`config.mk`:
```
export PLATFORM = asap7
export DESIGN_NAME = rf_wb_arbiter
export DESIGN_NICKNAME = d
export VERILOG_FILES = /design/src/rtl/rf_wb_arbiter.sv
export SDC_FILE = /design/constraint.sdc
export NUM_CORES = 1
export LEC_CHECK = 0
export BUFFER_PORTS_ARGS = -buffer_cell BUFx2_ASAP7_75t_R
export CAP_MARGIN = 20
export CORE_MARGIN = 1
export CORE_UTILIZATION = 28
export CORNER = TC
export CTS_CLUSTER_DIAMETER = 5
export DETAILED_ROUTE_END_ITERATION = 7
export SLEW_MARGIN = 5
export SYNTH_ARGS = -nofsm -noshare
export SYNTH_HDL_FRONTEND = slang
export SYNTH_SLANG_ARGS = --single-unit
```
`constraint.sdc`:
```
# times in ps, capacitances in fF
create_clock -name clk_i -period 368 [get_ports clk_i]
set_input_delay 55.2 -clock clk_i [delete_from_list [all_inputs] [get_ports clk_i]]
set_output_delay 55.2 -clock clk_i [all_outputs]
set_load 1 [all_outputs]
```
`src/rtl/rf_wb_arbiter.sv`:
```
// Shares the register-file write port between pipeline writeback and the MDU,
// and tracks registers whose MDU results are still outstanding.
`ifndef XLEN
`define XLEN 32
`endif

module rf_wb_arbiter #(
    parameter int STARVE_MAX = 4,
    parameter int CNT_W      = 3
) (
    input  logic              clk_i,
    input  logic              rst_i,
    input  logic              pipe_we_i,
    input  logic [4:0]        pipe_rd_addr_i,
    input  logic [`XLEN-1:0]  pipe_rd_data_i,
    input  logic              mdu_valid_i,
    input  logic [4:0]        mdu_rd_addr_i,
    input  logic [`XLEN-1:0]  mdu_rd_data_i,
    output logic              mdu_ready_o,
    input  logic              issue_i,
    input  logic [4:0]        issue_rd_i,
    input  logic [4:0]        rs1_addr_i,
    input  logic [4:0]        rs2_addr_i,
    input  logic [4:0]        rd_addr_i,
    output logic              rs1_busy_o,
    output logic              rs2_busy_o,
    output logic              rd_busy_o,
    output logic              wb_stall_o,
    output logic              rd_we_o,
    output logic [4:0]        rd_addr_o,
    output logic [`XLEN-1:0]  rd_data_o
);

    localparam logic [CNT_W-1:0] STARVE_TOP  = CNT_W'(STARVE_MAX);
    localparam logic [CNT_W-1:0] STARVE_LAST = CNT_W'(STARVE_MAX - 1);

    logic [31:0]      busy;
    logic [31:0]      busy_next;
    logic [CNT_W-1:0] starve_cnt;
    logic             mdu_grant;
    logic             mdu_denied;

    // The pipeline has absolute priority; the MDU only gets idle cycles.
    assign mdu_grant  = mdu_valid_i & ~pipe_we_i;
    assign mdu_denied = mdu_valid_i & pipe_we_i;
    assign mdu_ready_o = mdu_grant;

    always_comb begin
        rd_we_o   = 1'b0;
        rd_addr_o = 5'd0;
        rd_data_o = '0;
        if (pipe_we_i) begin
            rd_we_o   = 1'b1;
            rd_addr_o = pipe_rd_addr_i;
            rd_data_o = pipe_rd_data_i;
        end else if (mdu_valid_i) begin
            rd_we_o   = (mdu_rd_addr_i != 5'd0);
            rd_addr_o = mdu_rd_addr_i;
            rd_data_o = mdu_rd_data_i;
        end
    end

    // Clear first, then set, so a new issue wins over a same-cycle commit.
    always_comb begin
        busy_next = busy;
        if (mdu_grant)
            busy_next[mdu_rd_addr_i] = 1'b0;
        if (issue_i && (issue_rd_i != 5'd0))
            busy_next[issue_rd_i] = 1'b1;
        busy_next[0] = 1'b0;
    end

    // A register is no longer busy in the cycle its result commits.
    always_comb begin
        rs1_busy_o = busy[rs1_addr_i] & ~(mdu_grant && (mdu_rd_addr_i == rs1_addr_i));
        rs2_busy_o = busy[rs2_addr_i] & ~(mdu_grant && (mdu_rd_addr_i == rs2_addr_i));
        rd_busy_o  = busy[rd_addr_i]  & ~(mdu_grant && (mdu_rd_addr_i == rd_addr_i));
    end

    always_ff @(posedge clk_i) begin
        if (rst_i) begin
            busy       <= '0;
            starve_cnt <= '0;
            wb_stall_o <= 1'b0;
        end else begin
            busy <= busy_next;
            if (mdu_denied) begin
                if (starve_cnt != STARVE_TOP)
                    starve_cnt <= starve_cnt + 1'b1;
                if (starve_cnt == STARVE_LAST)
                    wb_stall_o <= 1'b1;
            end else begin
                starve_cnt <= '0;
                wb_stall_o <= 1'b0;
            end
        end
    end

endmodule

```
`asap7_excerpts/config.mk`:
```
# Some lines of asap7/config.mk
# A value set with ?= is a default, which the design's own settings replace.
export DONT_USE_CELLS          = *x1p*_ASAP7* *xp*_ASAP7*
export DONT_USE_CELLS          += SDF* ICG*
export MIN_ROUTING_LAYER       ?= M2
export MIN_CLK_ROUTING_LAYER   ?= M4
export MAX_ROUTING_LAYER       ?= M7
```
`asap7_excerpts/tech.lef`:
```
# Some lines of asap7/lef/asap7_tech_1x_201209.lef
LAYER M2
  TYPE ROUTING ;
  DIRECTION HORIZONTAL ;
  WIDTH 0.018 ;
  PITCH 0.045 0.036 ;
END M2
LAYER M3
  TYPE ROUTING ;
  DIRECTION VERTICAL ;
  PITCH 0.036 ;
  WIDTH 0.018 ;
END M3
LAYER M4
  TYPE ROUTING ;
  DIRECTION HORIZONTAL ;
  PITCH 0.048 ;
  WIDTH 0.024 ;
END M4
LAYER M5
  TYPE ROUTING ;
  DIRECTION VERTICAL ;
  PITCH 0.048 ;
  WIDTH 0.024 ;
END M5
LAYER M6
  TYPE ROUTING ;
  DIRECTION HORIZONTAL ;
  PITCH 0.064 ;
  WIDTH 0.032 ;
END M6
LAYER M7
  TYPE ROUTING ;
  DIRECTION VERTICAL ;
  PITCH 0.064 ;
  WIDTH 0.032 ;
  TYPE ROUTING ;
  DIRECTION VERTICAL ;
END M7
# Some lines of asap7/lef/asap7sc7p5t_28_R_1x_220121a.lef
SITE asap7sc7p5t
  CLASS CORE ;
  SIZE 0.054 BY 0.270 ;
END asap7sc7p5t
```
`asap7_excerpts/setRC.tcl`:
```
# Some lines of asap7/setRC.tcl
# Resistance in kohm and capacitance in fF, per um of wire. Final timing uses extracted values instead.
set_layer_rc -layer M2 -resistance 4.62311E-02 -capacitance 1.84542E-01
set_layer_rc -layer M3 -resistance 3.63251E-02 -capacitance 1.53955E-01
set_layer_rc -layer M4 -resistance 2.03083E-02 -capacitance 1.89434E-01
set_layer_rc -layer M5 -resistance 1.93005E-02 -capacitance 1.71593E-01
set_layer_rc -layer M6 -resistance 1.18619E-02 -capacitance 1.76146E-01
set_layer_rc -layer M7 -resistance 1.25311E-02 -capacitance 1.47030E-01
set_wire_rc -signal -resistance 3.23151E-02 -capacitance 1.73323E-01
set_wire_rc -clock -resistance 5.13971E-02 -capacitance 1.44549E-01
```
`asap7_excerpts/cells.lib`:
```
/* Excerpt of the cell library that the flow read, with its values unchanged. It holds, for a
   selection of cell families, the type with the most instances after synthesis. It also covers part
   of the worst setup path after layout. Some of that path's arcs have their delay table, in full.
   All files have the units and conditions of the first. Everything else is left out. */
/* asap7/lib/NLDM/asap7sc7p5t_AO_RVT_TT_nldm_211120.lib.gz */
library (asap7sc7p5t_AO_RVT_TT_nldm_211120) {
  delay_model : table_lookup;
  capacitive_load_unit (1,ff);
  leakage_power_unit : "1pW";
  time_unit : "1ps";
  voltage_unit : "1V";
  nom_temperature : 25;
  nom_voltage : 0.7;
  operating_conditions (PVT_0P7V_25C) {
    process : 1;
    temperature : 25;
    voltage : 0.7;
  }
  cell (AO22x1_ASAP7_75t_R) {
    area : 0.13122;
    leakage_power () {
      value : 109.675;
    }
    pin (Y) {
      direction : output;
      function : "(A1 * A2) + (B1 * B2)";
    }
    pin (A1) {
      direction : input;
      capacitance : 0.373286;
      rise_capacitance : 0.373286;
      fall_capacitance : 0.372736;
    }
    pin (A2) {
      direction : input;
      capacitance : 0.408576;
      rise_capacitance : 0.404259;
      fall_capacitance : 0.408576;
    }
    pin (B1) {
      direction : input;
      capacitance : 0.396932;
      rise_capacitance : 0.396932;
      fall_capacitance : 0.391589;
    }
    pin (B2) {
      direction : input;
      capacitance : 0.423442;
      rise_capacitance : 0.423442;
      fall_capacitance : 0.423239;
    }
  }
}
/* asap7/lib/NLDM/asap7sc7p5t_INVBUF_RVT_TT_nldm_220122.lib.gz */
library (asap7sc7p5t_INVBUF_RVT_TT_nldm_211120) {
  lu_table_template (delay_template_7x7_x1) {
    variable_1 : input_net_transition;
    variable_2 : total_output_net_capacitance;
  }
  cell (BUFx3_ASAP7_75t_R) {
    area : 0.08748;
    pin (Y) {
      direction : output;
      function : "A";
      timing () {
        related_pin : "A";
        timing_sense : positive_unate;
        timing_type : combinational;
        cell_rise (delay_template_7x7_x1) {
          index_1 ("5, 10, 20, 40, 80, 160, 320");
          index_2 ("1.44, 2.88, 5.76, 11.52, 23.04, 46.08, 92.16");
          values ( \
            "15.3359, 17.743, 21.9643, 29.8402, 45.2127, 75.7325, 136.685", \
            "17.108, 19.5031, 23.7218, 31.6066, 46.9681, 77.5072, 138.462", \
            "20.3993, 22.7706, 26.961, 34.7612, 50.1283, 80.6707, 141.619", \
            "25.6271, 28.069, 32.3295, 40.228, 55.5787, 85.9752, 146.954", \
            "32.6833, 35.2581, 39.5581, 47.4627, 62.842, 93.3083, 154.336", \
            "41.9449, 44.8229, 49.3642, 57.2867, 72.6131, 103.187, 164.469", \
            "53.6869, 56.99, 62.0785, 70.2437, 85.4655, 115.86, 176.886" \
          );
        }
      }
    }
    pin (A) {
      direction : input;
      capacitance : 0.62959;
      rise_capacitance : 0.62959;
      fall_capacitance : 0.629566;
    }
  }
  cell (INVx1_ASAP7_75t_R) {
    area : 0.04374;
    leakage_power () {
      value : 51.1588;
    }
    pin (Y) {
      direction : output;
      function : "!A";
    }
    pin (A) {
      direction : input;
      capacitance : 0.619928;
      rise_capacitance : 0.619928;
      fall_capacitance : 0.619647;
    }
  }
}
/* asap7/lib/NLDM/asap7sc7p5t_OA_RVT_TT_nldm_211120.lib.gz */
library (asap7sc7p5t_OA_RVT_TT_nldm_211120) {
  cell (OA211x2_ASAP7_75t_R) {
    area : 0.11664;
    leakage_power () {
      value : 158.446;
    }
    pin (Y) {
      direction : output;
      function : "(A1 * B * C) + (A2 * B * C)";
    }
    pin (A1) {
      direction : input;
      capacitance : 0.488092;
      rise_capacitance : 0.483123;
      fall_capacitance : 0.488092;
    }
    pin (A2) {
      direction : input;
      capacitance : 0.516908;
      rise_capacitance : 0.516651;
      fall_capacitance : 0.516908;
    }
    pin (B) {
      direction : input;
      capacitance : 0.393812;
      rise_capacitance : 0.393812;
      fall_capacitance : 0.387549;
    }
    pin (C) {
      direction : input;
      capacitance : 0.404454;
      rise_capacitance : 0.404454;
      fall_capacitance : 0.395856;
    }
  }
}
/* asap7/lib/NLDM/asap7sc7p5t_SIMPLE_RVT_TT_nldm_211120.lib.gz */
library (asap7sc7p5t_SIMPLE_RVT_TT_nldm_211120) {
  lu_table_template (delay_template_7x7_x1) {
    variable_1 : input_net_transition;
    variable_2 : total_output_net_capacitance;
  }
  cell (AND3x1_ASAP7_75t_R) {
    area : 0.08748;
    pin (Y) {
      direction : output;
      function : "(A * B * C)";
      timing () {
        related_pin : "B";
        timing_sense : positive_unate;
        timing_type : combinational;
        cell_fall (delay_template_7x7_x1) {
          index_1 ("5, 10, 20, 40, 80, 160, 320");
          index_2 ("0.72, 1.44, 2.88, 5.76, 11.52, 23.04, 46.08");
          values ( \
            "14.5214, 17.1845, 22.0656, 31.499, 50.2182, 87.5521, 162.173", \
            "16.3601, 19.0343, 23.9222, 33.3599, 52.0742, 89.4104, 164.031", \
            "19.7583, 22.4385, 27.3335, 36.799, 55.5242, 92.8715, 167.486", \
            "24.8667, 27.6454, 32.6509, 42.161, 60.903, 98.2612, 172.872", \
            "31.8246, 34.7575, 39.8673, 49.4251, 68.2475, 105.633, 180.242", \
            "41.0039, 44.2734, 49.5903, 59.1919, 78.0458, 115.436, 190.123", \
            "53.179, 56.8929, 62.663, 72.5318, 91.3252, 128.557, 203.362" \
          );
        }
      }
    }
    pin (A) {
      direction : input;
      capacitance : 0.589755;
      rise_capacitance : 0.589102;
      fall_capacitance : 0.589755;
    }
    pin (B) {
      direction : input;
      capacitance : 0.553015;
      rise_capacitance : 0.553015;
      fall_capacitance : 0.541101;
    }
    pin (C) {
      direction : input;
      capacitance : 0.55229;
      rise_capacitance : 0.55229;
      fall_capacitance : 0.539277;
    }
  }
  cell (NAND2x1_ASAP7_75t_R) {
    area : 0.08748;
    leakage_power () {
      value : 91.2355;
    }
    pin (Y) {
      direction : output;
      function : "(!A) + (!B)";
    }
    pin (A) {
      direction : input;
      capacitance : 0.990183;
      rise_capacitance : 0.990183;
      fall_capacitance : 0.953971;
    }
    pin (B) {
      direction : input;
      capacitance : 0.990331;
      rise_capacitance : 0.988843;
      fall_capacitance : 0.990331;
    }
  }
}
```
# ---- The excerpt's cells in the synthesized netlist
# cell_type count total_area_um2
set synth_cells_by_type {}
lappend synth_cells_by_type {NAND2x1 49 4.287}
lappend synth_cells_by_type {INVx1 48 2.100}
lappend synth_cells_by_type {OA211x2 44 5.132}
lappend synth_cells_by_type {AO22x1 38 4.986}
lappend synth_cells_by_type {AND3x1 23 2.012}
lappend synth_cells_by_type {BUFx3 6 0.525}
lappend synth_cells_by_type {{other types (17)} 230 28.912}
lappend synth_cells_by_type {total 438 47.954}

# ---- Cell delays on the worst setup path of the routed design
# With extracted wires. A load is pins plus wire; the timer also models wire resistance, so a delay can differ from the table's value at that load.
dict set report layout_launch {
  path_kind {register to output}
  launch_clock_arrival_ps 56.2
}
# cell_type arc edges wire_delay_in_ps input_slew_ps fanout load_fF cell_delay_ps
set layout_arcs {}
lappend layout_arcs {DFFHQNx1 CLK->QN rise->rise 0.0 22.1 3 3.14 66.3}
lappend layout_arcs {BUFx3 A->Y rise->rise 0.4 39.9 1 1.18 25.2}
lappend layout_arcs {NAND2x1 A->Y rise->fall 0.1 9.1 1 0.71 8.5}
lappend layout_arcs {OA211x2 B->Y fall->fall 0.1 16.9 1 0.65 36.9}
lappend layout_arcs {OR3x1 B->Y fall->fall 0.1 12.7 1 1.14 31.3}
lappend layout_arcs {OA211x2 B->Y fall->fall 0.2 15.5 1 0.64 36.4}
lappend layout_arcs {OR3x1 B->Y fall->fall 0.0 12.7 1 0.64 28.8}
lappend layout_arcs {AND3x1 B->Y fall->fall 0.0 11.2 1 0.83 17.2}
lappend layout_arcs {BUFx3 A->Y fall->fall 0.1 9.0 1 1.25 17.7}
dict set report layout_path_end {
  arrival_time_ps 325.6
  required_time_ps 312.8
  path_slack_ps -12.8
}

==> results.md <==
Outcome:
- The run finished, with violations left.
- The checks that failed: negative setup slack.

Timing:
- The worst hold slack after final layout is 32.53 ps.
- In the final timing run, aggregate negative setup slack is -29.65 ps.
- The count of final setup violators is 3.
- The post-layout minimum cycle time is 380.8 ps.
- The relative slew slack is 59.78%.
- Setup repair after global routing could not meet its margin everywhere.
- The worst path uses 103.5% of the clock period.
- The number of hold violations in the final report is 0.
- Based on the critical path, the design can be clocked at up to 2.626 GHz.
- The least setup slack across all paths after layout is -12.76 ps.
- The transition at the pin with the smallest max-transition slack is 128.7 ps.
- The final count of pins violating max slew is 0.
- Between clock sinks in the finished design, the worst skew comes to 0.4152 ps.

Global route:
- The pin count of the biggest net entering global routing is 40.
- For this run, global-route usage on M3 was measured as 15.13%.
- In the global route stage, M2 resource usage came out at 17.19%.
- The number of global-route vias before repair is 4517.
- The first global-routing pass estimated 2.285 mm of wire.
- Global routing used 7.844% of the available tracks.
- After global routing the overflow that remains totals 0.
- The global routing stage identified its most utilized layer as M2.
- Global routing consumed, on the M4 layer, 2.471% of the routing resources.

Drt:
- Before antenna repair, the detailed router went through 4 iterations.
- The number of design-rule violations left by the first detailed-router iteration is 152.
- The count of nets left with antenna violations once routing finished came out at 0.
- The via density per instance is 7.226.
- After detailed routing, the number of remaining DRC violations is 0.
- The number of vias in the routed layout is 4834.
- Wires add up to 1.513 mm.
- The detail-routed net length per standard cell is 2.262 um.

Critical path:
- The kind of cell with the highest combined delay on the critical path is simple AND/OR/NAND/NOR gates.
- The critical path starts at busy[6].
- The worst setup path is captured at an output port.
- The kind of start point of the critical path is a flop.
- The path depth of the worst reg2reg path is 4.
- The endpoint arrival time on the critical path is 326 ps.
- The critical path goes through BUFx3, NAND2x1, OA211x2, OR3x1, OA211x2, OR3x1, AND3x1, BUFx3.
- In this run the register-to-register setup slack is 211 ps.
- Of all nets on the critical path, the largest fanout is 3.
- The worst endpoint required time is 313 ps.
- The worst register-to-register path begins at busy[6].
- The worst setup path is of the flop to output port kind.
- The peak per-stage delay on the critical path is 66 ps.
- In this run the critical register-to-register path is captured at busy[6].
- The number of buffer and inverter stages on the critical path is 2.
- The slowest stage of the critical path is the DFFHQNx1 cell.

Clocking:
- The clock net sink count is 35.
- The total of hold buffers inserted after clock tree synthesis is 0.
- TritonCTS created 5 clock buffers.
- The clock slew at the register clock pins of the worst setup and hold paths is 23 ps.
- The number of H-tree branching levels is 2.
- The clock tree from TritonCTS is built.
- The source-to-sink clock delay at the later pin of the worst-skew pair is 56 ps.
- The worst-case clock buffer depth is 2.
- In this run the clock root is driven by a BUFx4.

Yosys:
- Synthesis inferred 35 register bits.
- By area the synthesized netlist is led by DFFHQNx1, OA211x2, AO22x1.
- The fraction of synthesized cell area taken by the top area cell type is 21.28%.
- In this run the mean area of a mapped cell was 0.1095 sq um.
- The fraction of the yosys area taken by sequential cells is 21.28%.
- The number of nets produced by synthesis is 537.
- The most numerous cell in the Yosys netlist is NAND2x1.
- Among all flip-flop cells after synthesis, the most frequent one is DFFHQNx1.
- The netlist uses 23 different library cells.
- For this run, the number of Yosys warnings is 1.
- Ranked by instance count, the synthesized netlist is headed by NAND2x1, INVx1, OA211x2.
- The synthesized instance count is 438.
- The biggest area contributor in the post-synthesis netlist is DFFHQNx1.
- After synthesis the cells add up to 47.95 sq um.
- For this run, asynchronously set or reset flops after synthesis account for 0%.

Power:
- Summed over all cells, the static leakage comes to 51.71 nW.
- Dividing total power by cell area gives a power density of 4983 nW/um^2.
- The total power draw is 0.0003045 W.
- Across the VDD grid, the largest voltage drop is 1281 uV.

Floorplan:
- The die is 15.09 um wide.
- The floorplan row count is 48.
- The floorplan step defined a die boundary enclosing 227.6 sq um.
- During I/O placement, the number of pins put on the boundary was 142.
- The initial core utilization is 28.43%.
- Measured along the y axis, the die boundary spans 15.09 um.
- The core region is 168.7 sq um.

Placed design:
- The HPWL after detailed placement is 1.222 mm.
- At the end of routability-driven placement, the weighted congestion stood at 0.6014.
- The number of buffers inserted by port buffering is 141.
- Summing all placed instances gives a cell area of 59.81 sq um.

Finish:
- The number of antenna diodes is 0.
- The layout overhead on the synthesized area is 27.42%.
- For this run, the post-layout net count is 671.
- For this run, the share of the core covered by cells in the final layout is 36.23%.
- Summing all non-filler instances in the final layout gives an area of 61.10 sq um.
- The share of post-route cells with drive strength above 1 is 45.55%.

Worst hold path:
- The number of cells on the worst hold path is 3.
- The worst hold path terminates at busy[2].
- The worst hold path startpoint is issue_rd_i[4].
- The class of the tightest hold or removal check is primary input to flop.

Run:
- The count of maximum capacitance violations is 0.
logic make-up after synthesis:
family | after synthesis | share of synthesized area [%]
xor+xnor | 7 | 2.341
flops | 35 | 21.28
compound gates | 172 | 39.95
simple gates | 147 | 27.15
buf+inv | 77 | 9.273
area by class of cell:
cell class	instances	area, sq um
fillers	880	107.6
multi-input cells	326	33.30
repair buffers	155	11.72
flip-flops and latches	35	10.21
well taps	96	2.799
inverters	49	2.172
clock buffers	7	0.8311
clock inverters	1	0.07290
per-stage QoR:
stage / setup slack, ps / cells
after floorplan: 70.26 / 438
after global placement: 12.00 / 657
after detailed placement: 7.563 / 657
after CTS: -12.16 / 667
after global routing: -19.61 / 669
final: -12.76 / 669
worst register-to-register path, delay by kind of cell (launching register included):
| family | cells | stage delay (ps) |
|---|---|---|
| flops | 1 | 65 |
| simple gates | 1 | 10 |
| compound gates | 2 | 43 |
| buf+inv | 1 | 28 |
registers in the layout, indices dropped and copies added, names as in the netlist:
register,count
starve_cnt,3
busy,31
wb_stall_o,1
worst max path at each step:
stage                 endpoint  slack (ps)  depth (start not counted)
floorplan            rd_busy_o          70                          6
global placement     rd_busy_o          12                          9
detailed placement   rd_busy_o           8                          9
CTS                 rs2_busy_o         -12                          8
global route        rs1_busy_o         -20                          8
finish              rs2_busy_o         -13                          8
cell usage in the layout (no fill, tap or decap), drive strengths merged, types with 29 or more instances in the layout:
cell type and n:
AO21 38, AO22 38, BUF 162, DFFHQN 35, INV 50, NAND2 49
NOR2 29, OA21 40, OA211 44, OR3 32
power breakdown:
part	leakage, nW	switching, W	total (W)	internal (W)
Sequential	7.68	0.00000171	0.000116	0.000114
Combinational	42.9	0.0000504	0.000108	0.0000572
Clock	1.12	0.0000391	0.0000810	0.0000419
metal layers:
metal	share of wire, %	routed length (um)
M2	36	549
M3	46	693
M4	11	160
M5	7.2	109
M6	0	0
M7	0	0
timing repair:
action / CTS / global route
setup endpoints to repair: 2 / 3
setup buffers: 2 / 2
resized for setup: 2 / 1
pin swaps: 2 / 1
Note: power is estimated with default switching activity, not from simulation.
